--- config.mk ---
export PLATFORM = asap7
export DESIGN_NAME = inorder_issue_queue_flat
export DESIGN_NICKNAME = d
export VERILOG_FILES = /design/src/rtl/inorder_issue_queue_if.sv /design/src/rtl/inorder_issue_queue.sv /design/src/flat_wrapper.sv
export SDC_FILE = /design/constraint.sdc
export NUM_CORES = 2
export LEC_CHECK = 0
export ABC_AREA = 1
export BUFFER_PORTS_ARGS = -buffer_cell BUFx2_ASAP7_75t_R
export CORE_MARGIN = 1
export CORE_UTILIZATION = 24
export CORNER = TC
export CTS_CLUSTER_SIZE = 12
export DETAILED_ROUTE_END_ITERATION = 6
export PLACE_DENSITY = 0.38
export SLEW_MARGIN = 20
export SYNTH_ARGS = -nofsm -noshare
export SYNTH_HDL_FRONTEND = slang
export SYNTH_SLANG_ARGS = --single-unit
--- constraint.sdc ---
# times in ps, capacitances in fF
create_clock -name clk -period 1170 [get_ports clk]
set_input_delay 351 -clock clk [delete_from_list [all_inputs] [get_ports clk]]
set_output_delay 351 -clock clk [all_outputs]
set_load 1 [all_outputs]
--- src/rtl/inorder_issue_queue_if.sv ---
// Enqueue (rename side) and dequeue (memory-pipe side) handshake bundle for inorder_issue_queue.
interface inorder_issue_queue_if #(
  parameter int ENQ_W     = 2,
  parameter int AL_W      = 5,
  parameter int PR_W      = 6,
  parameter int PAYLOAD_W = 72
);
  logic [ENQ_W-1:0]           enq_valid;
  logic [ENQ_W*AL_W-1:0]      enq_al_addr;
  logic [ENQ_W*PR_W-1:0]      enq_rs1;
  logic [ENQ_W*PR_W-1:0]      enq_rs2;
  logic [ENQ_W-1:0]           enq_uses_rs1;
  logic [ENQ_W-1:0]           enq_uses_rs2;
  logic [ENQ_W-1:0]           enq_rs1_ready;
  logic [ENQ_W-1:0]           enq_rs2_ready;
  logic [ENQ_W*PAYLOAD_W-1:0] enq_payload;
  logic                       enq_ready;

  logic                       deq_valid;
  logic                       deq_ready;
  logic [AL_W-1:0]            deq_al_addr;
  logic [PR_W-1:0]            deq_rs1;
  logic [PR_W-1:0]            deq_rs2;
  logic                       deq_uses_rs1;
  logic                       deq_uses_rs2;
  logic [PAYLOAD_W-1:0]       deq_payload;

  modport master (
    output enq_valid, enq_al_addr, enq_rs1, enq_rs2, enq_uses_rs1, enq_uses_rs2,
           enq_rs1_ready, enq_rs2_ready, enq_payload, deq_ready,
    input  enq_ready, deq_valid, deq_al_addr, deq_rs1, deq_rs2, deq_uses_rs1,
           deq_uses_rs2, deq_payload
  );

  modport slave (
    input  enq_valid, enq_al_addr, enq_rs1, enq_rs2, enq_uses_rs1, enq_uses_rs2,
           enq_rs1_ready, enq_rs2_ready, enq_payload, deq_ready,
    output enq_ready, deq_valid, deq_al_addr, deq_rs1, deq_rs2, deq_uses_rs1,
           deq_uses_rs2, deq_payload
  );
endinterface

--- src/rtl/inorder_issue_queue.sv ---
// In-order issue queue: multi-lane enqueue, wb snoop wakeup, head-only issue, age-based recall.
// Optional INORDER_IQ_WAKE_BYPASS_EN lets a same-cycle wb hit on the head sources enable issue.
module inorder_issue_queue #(
  parameter int DEPTH     = 8,
  parameter int ENQ_W     = 2,
  parameter int NUM_WB    = 4,
  parameter int AL_W      = 5,
  parameter int PR_W      = 6,
  parameter int PAYLOAD_W = 72
) (
  input  logic                         clk,
  input  logic                         reset,
  inorder_issue_queue_if.slave         iq,
  input  logic [NUM_WB-1:0]            wb_valid,
  input  logic [NUM_WB*PR_W-1:0]       wb_rd,
  input  logic                         recall,
  input  logic [AL_W-1:0]              recall_al_addr,
  input  logic [AL_W-1:0]              al_head,
  input  logic                         no_branches,
  input  logic [AL_W-1:0]              oldest_branch_al_addr,
  output logic [$clog2(DEPTH):0]       count,
  output logic                         full,
  output logic                         empty
);
  localparam int PTR_W = $clog2(DEPTH);
  localparam int CNT_W = PTR_W + 1;
  typedef logic [PTR_W-1:0] ptr_t;

  logic [DEPTH-1:0]     valid_q, valid_d, rdy1_q, rdy1_d, rdy2_q, rdy2_d;
  logic [DEPTH-1:0]     uses1_q, uses1_d, uses2_q, uses2_d;
  logic [AL_W-1:0]      al_q  [DEPTH];
  logic [AL_W-1:0]      al_d  [DEPTH];
  logic [PR_W-1:0]      rs1_q [DEPTH];
  logic [PR_W-1:0]      rs1_d [DEPTH];
  logic [PR_W-1:0]      rs2_q [DEPTH];
  logic [PR_W-1:0]      rs2_d [DEPTH];
  logic [PAYLOAD_W-1:0] pay_q [DEPTH];
  logic [PAYLOAD_W-1:0] pay_d [DEPTH];
  ptr_t                 head_q, head_d, tail_q, tail_d;
  logic [CNT_W-1:0]     count_q, count_d;

  logic                 enq_ok, head_nonspec, head_rs1_ok, head_rs2_ok, deq_valid_c, deq_fire;
  logic [DEPTH-1:0]     squash;
  logic [CNT_W-1:0]     n_squash, n_enq;
  ptr_t                 slot;

  function automatic logic wb_hit(input logic [PR_W-1:0] pr, input logic [NUM_WB-1:0] v,
                                  input logic [NUM_WB*PR_W-1:0] rd);
    logic h;
    h = 1'b0;
    for (int unsigned k = 0; k < NUM_WB; k++)
      if (v[k] && rd[k*PR_W +: PR_W] == pr) h = 1'b1;
    return h;
  endfunction

  function automatic logic [AL_W-1:0] age(input logic [AL_W-1:0] x, input logic [AL_W-1:0] h);
    return x - h;
  endfunction

  always_comb begin
    enq_ok       = (CNT_W'(DEPTH) - count_q) >= CNT_W'(ENQ_W);
    head_nonspec = no_branches ||
                   (age(al_q[head_q], al_head) < age(oldest_branch_al_addr, al_head));
`ifdef INORDER_IQ_WAKE_BYPASS_EN
    head_rs1_ok  = rdy1_q[head_q] | wb_hit(rs1_q[head_q], wb_valid, wb_rd);
    head_rs2_ok  = rdy2_q[head_q] | wb_hit(rs2_q[head_q], wb_valid, wb_rd);
`else
    head_rs1_ok  = rdy1_q[head_q];
    head_rs2_ok  = rdy2_q[head_q];
`endif
    deq_valid_c  = valid_q[head_q] & head_rs1_ok & head_rs2_ok & head_nonspec & ~recall;
    deq_fire     = deq_valid_c & iq.deq_ready;
  end

  always_comb begin
    valid_d  = valid_q;
    uses1_d  = uses1_q;
    uses2_d  = uses2_q;
    al_d     = al_q;
    rs1_d    = rs1_q;
    rs2_d    = rs2_q;
    pay_d    = pay_q;
    head_d   = head_q;
    tail_d   = tail_q;
    count_d  = count_q;
    n_squash = '0;
    n_enq    = '0;
    slot     = '0;
    squash   = '0;
    for (int unsigned i = 0; i < DEPTH; i++) begin
      rdy1_d[i] = rdy1_q[i] | (valid_q[i] & wb_hit(rs1_q[i], wb_valid, wb_rd));
      rdy2_d[i] = rdy2_q[i] | (valid_q[i] & wb_hit(rs2_q[i], wb_valid, wb_rd));
      squash[i] = valid_q[i] && (age(al_q[i], al_head) >= age(recall_al_addr, al_head));
      n_squash  = n_squash + CNT_W'(squash[i]);
    end
    // Program order equals AL order, so squashed entries are always the youngest tail run.
    if (recall) begin
      valid_d = valid_q & ~squash;
      tail_d  = tail_q - ptr_t'(n_squash);
      count_d = count_q - n_squash;
    end else begin
      if (deq_fire) begin
        valid_d[head_q] = 1'b0;
        rdy1_d[head_q]  = 1'b0;
        rdy2_d[head_q]  = 1'b0;
        head_d          = head_q + ptr_t'(1);
      end
      for (int unsigned i = 0; i < ENQ_W; i++) begin
        if (iq.enq_valid[i] && enq_ok) begin
          slot          = tail_q + ptr_t'(i);
          valid_d[slot] = 1'b1;
          al_d[slot]    = iq.enq_al_addr[i*AL_W +: AL_W];
          rs1_d[slot]   = iq.enq_rs1[i*PR_W +: PR_W];
          rs2_d[slot]   = iq.enq_rs2[i*PR_W +: PR_W];
          uses1_d[slot] = iq.enq_uses_rs1[i];
          uses2_d[slot] = iq.enq_uses_rs2[i];
          pay_d[slot]   = iq.enq_payload[i*PAYLOAD_W +: PAYLOAD_W];
          rdy1_d[slot]  = iq.enq_rs1_ready[i] | ~iq.enq_uses_rs1[i] |
                          wb_hit(iq.enq_rs1[i*PR_W +: PR_W], wb_valid, wb_rd);
          rdy2_d[slot]  = iq.enq_rs2_ready[i] | ~iq.enq_uses_rs2[i] |
                          wb_hit(iq.enq_rs2[i*PR_W +: PR_W], wb_valid, wb_rd);
          n_enq         = n_enq + CNT_W'(1);
        end
      end
      tail_d  = tail_q + ptr_t'(n_enq);
      count_d = count_q + n_enq - CNT_W'(deq_fire);
    end
  end

  always_ff @(posedge clk) begin
    if (reset) begin
      valid_q <= '0;
      rdy1_q  <= '0;
      rdy2_q  <= '0;
      uses1_q <= '0;
      uses2_q <= '0;
      head_q  <= '0;
      tail_q  <= '0;
      count_q <= '0;
      for (int unsigned i = 0; i < DEPTH; i++) begin
        al_q[i]  <= '0;
        rs1_q[i] <= '0;
        rs2_q[i] <= '0;
        pay_q[i] <= '0;
      end
    end else begin
      valid_q <= valid_d;
      rdy1_q  <= rdy1_d;
      rdy2_q  <= rdy2_d;
      uses1_q <= uses1_d;
      uses2_q <= uses2_d;
      head_q  <= head_d;
      tail_q  <= tail_d;
      count_q <= count_d;
      al_q    <= al_d;
      rs1_q   <= rs1_d;
      rs2_q   <= rs2_d;
      pay_q   <= pay_d;
    end
  end

  // Enqueue lanes must be filled from lane 0 upward with no gaps.
  always_ff @(posedge clk) begin
    if (!reset) assert ((iq.enq_valid & (iq.enq_valid + ENQ_W'(1))) == '0);
  end

  assign iq.enq_ready    = enq_ok;
  assign iq.deq_valid    = deq_valid_c;
  assign iq.deq_al_addr  = al_q[head_q];
  assign iq.deq_rs1      = rs1_q[head_q];
  assign iq.deq_rs2      = rs2_q[head_q];
  assign iq.deq_uses_rs1 = uses1_q[head_q];
  assign iq.deq_uses_rs2 = uses2_q[head_q];
  assign iq.deq_payload  = pay_q[head_q];
  assign count           = count_q;
  assign full            = count_q == CNT_W'(DEPTH);
  assign empty           = count_q == '0;
endmodule

--- src/flat_wrapper.sv ---
// flat-port wrapper written by rule: the top's interface ports become plain ports
module inorder_issue_queue_flat 
#(
  parameter int DEPTH     = 8,
  parameter int ENQ_W     = 2,
  parameter int NUM_WB    = 4,
  parameter int AL_W      = 5,
  parameter int PR_W      = 6,
  parameter int PAYLOAD_W = 72
)
  (clk, reset, wb_valid, wb_rd, recall, recall_al_addr, al_head, no_branches, oldest_branch_al_addr, count, full, empty, iq_enq_valid, iq_enq_al_addr, iq_enq_rs1, iq_enq_rs2, iq_enq_uses_rs1, iq_enq_uses_rs2, iq_enq_rs1_ready, iq_enq_rs2_ready, iq_enq_payload, iq_deq_ready, iq_enq_ready, iq_deq_valid, iq_deq_al_addr, iq_deq_rs1, iq_deq_rs2, iq_deq_uses_rs1, iq_deq_uses_rs2, iq_deq_payload);
  inorder_issue_queue_if #(.ENQ_W(ENQ_W), .AL_W(AL_W), .PR_W(PR_W), .PAYLOAD_W(PAYLOAD_W)) iq_i ();
  input  logic clk;
  input  logic reset;
  input  logic [NUM_WB-1:0] wb_valid;
  input  logic [NUM_WB*PR_W-1:0] wb_rd;
  input  logic recall;
  input  logic [AL_W-1:0] recall_al_addr;
  input  logic [AL_W-1:0] al_head;
  input  logic no_branches;
  input  logic [AL_W-1:0] oldest_branch_al_addr;
  output logic [$clog2(DEPTH):0] count;
  output logic full;
  output logic empty;
  input wire logic [$bits(iq_i.enq_valid)-1:0] iq_enq_valid;
  input wire logic [$bits(iq_i.enq_al_addr)-1:0] iq_enq_al_addr;
  input wire logic [$bits(iq_i.enq_rs1)-1:0] iq_enq_rs1;
  input wire logic [$bits(iq_i.enq_rs2)-1:0] iq_enq_rs2;
  input wire logic [$bits(iq_i.enq_uses_rs1)-1:0] iq_enq_uses_rs1;
  input wire logic [$bits(iq_i.enq_uses_rs2)-1:0] iq_enq_uses_rs2;
  input wire logic [$bits(iq_i.enq_rs1_ready)-1:0] iq_enq_rs1_ready;
  input wire logic [$bits(iq_i.enq_rs2_ready)-1:0] iq_enq_rs2_ready;
  input wire logic [$bits(iq_i.enq_payload)-1:0] iq_enq_payload;
  input wire logic [$bits(iq_i.deq_ready)-1:0] iq_deq_ready;
  output wire logic [$bits(iq_i.enq_ready)-1:0] iq_enq_ready;
  output wire logic [$bits(iq_i.deq_valid)-1:0] iq_deq_valid;
  output wire logic [$bits(iq_i.deq_al_addr)-1:0] iq_deq_al_addr;
  output wire logic [$bits(iq_i.deq_rs1)-1:0] iq_deq_rs1;
  output wire logic [$bits(iq_i.deq_rs2)-1:0] iq_deq_rs2;
  output wire logic [$bits(iq_i.deq_uses_rs1)-1:0] iq_deq_uses_rs1;
  output wire logic [$bits(iq_i.deq_uses_rs2)-1:0] iq_deq_uses_rs2;
  output wire logic [$bits(iq_i.deq_payload)-1:0] iq_deq_payload;
  assign iq_i.enq_valid = iq_enq_valid;
  assign iq_i.enq_al_addr = iq_enq_al_addr;
  assign iq_i.enq_rs1 = iq_enq_rs1;
  assign iq_i.enq_rs2 = iq_enq_rs2;
  assign iq_i.enq_uses_rs1 = iq_enq_uses_rs1;
  assign iq_i.enq_uses_rs2 = iq_enq_uses_rs2;
  assign iq_i.enq_rs1_ready = iq_enq_rs1_ready;
  assign iq_i.enq_rs2_ready = iq_enq_rs2_ready;
  assign iq_i.enq_payload = iq_enq_payload;
  assign iq_i.deq_ready = iq_deq_ready;
  assign iq_enq_ready = iq_i.enq_ready;
  assign iq_deq_valid = iq_i.deq_valid;
  assign iq_deq_al_addr = iq_i.deq_al_addr;
  assign iq_deq_rs1 = iq_i.deq_rs1;
  assign iq_deq_rs2 = iq_i.deq_rs2;
  assign iq_deq_uses_rs1 = iq_i.deq_uses_rs1;
  assign iq_deq_uses_rs2 = iq_i.deq_uses_rs2;
  assign iq_deq_payload = iq_i.deq_payload;
  inorder_issue_queue #(.DEPTH(DEPTH), .ENQ_W(ENQ_W), .NUM_WB(NUM_WB), .AL_W(AL_W), .PR_W(PR_W), .PAYLOAD_W(PAYLOAD_W)) u_core (.clk(clk), .reset(reset), .iq(iq_i), .wb_valid(wb_valid), .wb_rd(wb_rd), .recall(recall), .recall_al_addr(recall_al_addr), .al_head(al_head), .no_branches(no_branches), .oldest_branch_al_addr(oldest_branch_al_addr), .count(count), .full(full), .empty(empty));
endmodule
==> out/results.tsv <==
stage	metric	value	unit
run_status	status	finished with violations	
run_status	failing checks	max-slew violations	
route	initial DRC count	1212	
floorplanning	Ports	335	
clock_tree	CTS Sinks	762	
worst_setup_path	crit path cell chain	INVx8 -> NOR2x1 -> BUFx3 -> AO221x1 -> AND2x2 -> AO21x1 -> INVx1 -> FAx1 -> FAx1 -> INVx1 -> FAx1 -> XOR2x2 -> XNOR2x1 -> OAI21x1 -> OAI21x1 -> AND2x2 -> BUFx2	
route	WL final	34600	um
sta	final setup vio count	0	
clock_tree	Worst-path clk slew	13	ps
worst_hold_path	HP Class	reg2reg	
route	DR WL/cell	4.26	um
worst_hold_path	hold_sp	u_core.pay_q[17]	
synth	most numerous cell in the Yosys netlist	NAND2x1	
clock_tree	total CTS buffers	73	
finish	number of diodes	0	
worst_setup_path	data required time of the worst path	819	ps
worst_setup_path	CP max stage cell	DFFHQNx3	
place	DPL Wire Length	20500	um
global_route	pin count of the biggest net entering global routing	102	
sta	Final Skew	10.3	ps
power	maximum vdd drop	0.00187	V
synth	Synth Flop Type	DFFHQNx1	
worst_setup_path	worst stage delay on the critical path	102	ps
global_route	first-pass GRT wire length	46200	um
sta	Slew Viols, Final	11	
finish	layout cell share with drive strength beyond 1	22.5	%
synth	Yosys top cell area share	25.4	%
sta	slew margin rel.	-7.04	%
route	drt pass-1 iters	5	
power	net switching fraction of the power	33.3	%
route	wl on M2	14800	um
route	Via density	8.66	
worst_setup_path	FF-to-FF Start	u_core.head_q[0]	
worst_setup_path	Setup CP Type	reg2out	
route	DRC	0	
clock_tree	CTS tree	built	
floorplanning	Die W	62.4	um
clock_tree	Max Root-Sink Buffers	3	
synth	Seq/Total Area, Yosys	25.4	%
worst_setup_path	reg2reg setup slack	277	ps
global_route	Tot GR Track Use	10.3	%
worst_setup_path	Reg2Reg Depth	24	
worst_setup_path	Worst setup SP type	register	
synth	synthesized flop and latch total	762	
route	DR WL M3	15900	um
power	leakage power	879	nW
power	Design Power	2.74	mW
worst_setup_path	Most common cell on crit path	FAx1	
power	Pwr Density	3000	nW/um2
floorplanning	Die Area	3890	um2
sta	Final Cycle Share	94.5	%
clock_tree	post-cts resize count	0	
clock_tree	CTS H-tree lvls	3	
synth	Syn Area/Cell	0.113	um2
power	combinational share of power	30.8	%
synth	cell taking the most area after synthesis	DFFHQNx1	
clock_tree	Post-CTS Hold Buffers	0	
place	gpl congestion	0.565	
synth	Syn Nets	8004	
sta	RSZ-0062 raised after global routing	false	
floorplanning	row count	223	
flow_run	Max Cap Violations	0	
floorplanning	Starting Density	24.1	%
synth	Mapped Cells	7728	
global_route	Remaining Overflow, GRT	0	
worst_setup_path	Worst Path Max Fanout	68	
clock_tree	Clock Latency Late Sink	101	ps
power	NetSw	913	uW
power	sequential share of power	33.2	%
route	Post-DRT Antenna Nets	0	
power	Int Pwr	1.83	mW
worst_setup_path	Critical Path Sink Type	primary output	
global_route	vias in the first global route	60300	
clock_tree	clock root buffer	BUFx16f	
synth	post-synthesis cell area	875	um2
worst_setup_path	reg2reg end	u_core.count[3]	
route	DR WL M4	2610	um
place	port bufs	334	
sta	Slew @ Worst Pin	343	ps
sta	final worst path period need	1106	ps
finish	fin nets	7721	
finish	Area growth syn-to-layout	4.36	%
floorplanning	Core ar.	3630	um2
worst_hold_path	Min-Delay Endpoint	u_core.pay_q[17]	
synth	Synth top cells by count	1939 x NAND2x1, 1013 x AO21x1, 762 x DFFHQNx1	
synth	synth top area cells	DFFHQNx1 25%, NAND2x1 19%, AO21x1 10%	
floorplanning	Die Ht	62.4	um
sta	FMAX	904	MHz
sta	Hold Fails Final Rpt	0	
power	Clock power frac	36.0	%
clock_tree	Post-CTS Setup Inserts	0	
synth	YS warnings	1	
synth	Unique masters post-synth	43	
worst_setup_path	critical path arrival	755	ps
sta	Fin Setup TNS	0	ps
synth	asr flop ratio synth	0	%
worst_hold_path	Cells on Worst Hold Path	3	
finish	fin util	25.1	%
route	DR vias	70400	
-- power groups by stage --
stage	sequential, mW	clock (mW)	combinational, mW
floorplan	0.917	0	0.675
global placement	0.933	0	0.820
detailed placement	0.933	0	0.824
CTS	0.911	0.997	0.827
global route	0.913	1.02	0.882
finish	0.911	0.987	0.843
-- area by class of cell --
| class | count | area (um2) |
|---|---|---|
| Clock inverter | 6 | 1.71 |
| Tap cell | 671 | 19.6 |
| Fill cell | 16100 | 2720 |
| Multi-Input combinational cell | 5406 | 558 |
| Clock buffer | 80 | 32.7 |
| Timing Repair Buffer | 473 | 46.1 |
| Sequential cell | 762 | 222 |
| Inverter | 729 | 32.4 |
-- critical path, delay by kind of cell, from the launching register on --
kind                       cells  cell delay (ps)
and+or+nand+nor                3               81
AOI/OAI and AO/OA              4              115
buffers and inverters          5              181
adders and majority gates      3               79
xor gates and xnor gates       2               66
DFF                            1              102
-- registers in the layout, indices dropped and copies added, names as in the netlist --
signal          cells
u_core.rs1_q       48
u_core.head_q       3
u_core.valid_q      8
u_core.pay_q      576
u_core.rdy1_q       8
u_core.al_q        40
u_core.tail_q       3
u_core.uses1_q      8
u_core.count        4
u_core.rdy2_q       8
u_core.rs2_q       48
u_core.uses2_q      8
-- stage by stage --
stage               setup WS, ps  area, um2  hold slack [ps]  instances
floorplan                   28.7        875             67.3       7728
global placement           -2.37        871             68.9       8021
detailed placement          3.72        872             68.9       8025
CTS                         36.9        906             69.8       8111
global route                25.3        913             71.7       8127
finish                      64.2        913             69.2       8127
-- cell usage in the layout (no fill, tap or decap), types with 89 or more instances in the layout --
cell type,netlist,routed
AOI21x1,716,716
BUFx24,0,89
AO221x1,121,121
OA21x2,292,292
NOR2x1,106,106
DFFHQNx1,762,759
INVx1,716,711
AO21x1,1013,1005
NAND2x1,1939,1939
XOR2x2,243,243
BUFx2,752,339
OA211x2,202,202
AND2x2,175,175
-- how the worst max path moves through the flow --
| stage | start | end | cells past startpoint |
|---|---|---|---|
| 6_report | u_core.head_q[0] | iq_deq_valid | 17 |
| 2_1_floorplan | al_head[0] | u_core.count[3] | 23 |
| 5_1_grt | u_core.head_q[0] | iq_deq_valid | 17 |
| 4_1_cts | u_core.head_q[0] | iq_deq_valid | 17 |
| 3_3_place_gp | al_head[0] | u_core.count[3] | 26 |
| 3_5_place_dp | al_head[0] | u_core.count[3] | 26 |
-- cell families after synthesis --
| kind of cell | count (synthesis) | share of synthesized area (%) |
|---|---|---|
| flops | 762 | 25.4 |
| simple gates | 2391 | 24.2 |
| buf+inv | 1560 | 10.8 |
| compound gates | 2629 | 32.3 |
| xor+xnor | 332 | 6.09 |
| fa+ha+maj | 54 | 1.14 |
-- metal layers --
metal  vias up  share of wire (%)  GRT usage [%]
M7           -                  0              0
M6           0                  0              0
M5           2                3.8           2.56
M4         461                7.5           2.34
M3        4018                 46           20.0
M2       41300                 43           25.0
M1       24600                  -              -
No activity file was read; power rests on OpenSTA's default activity.
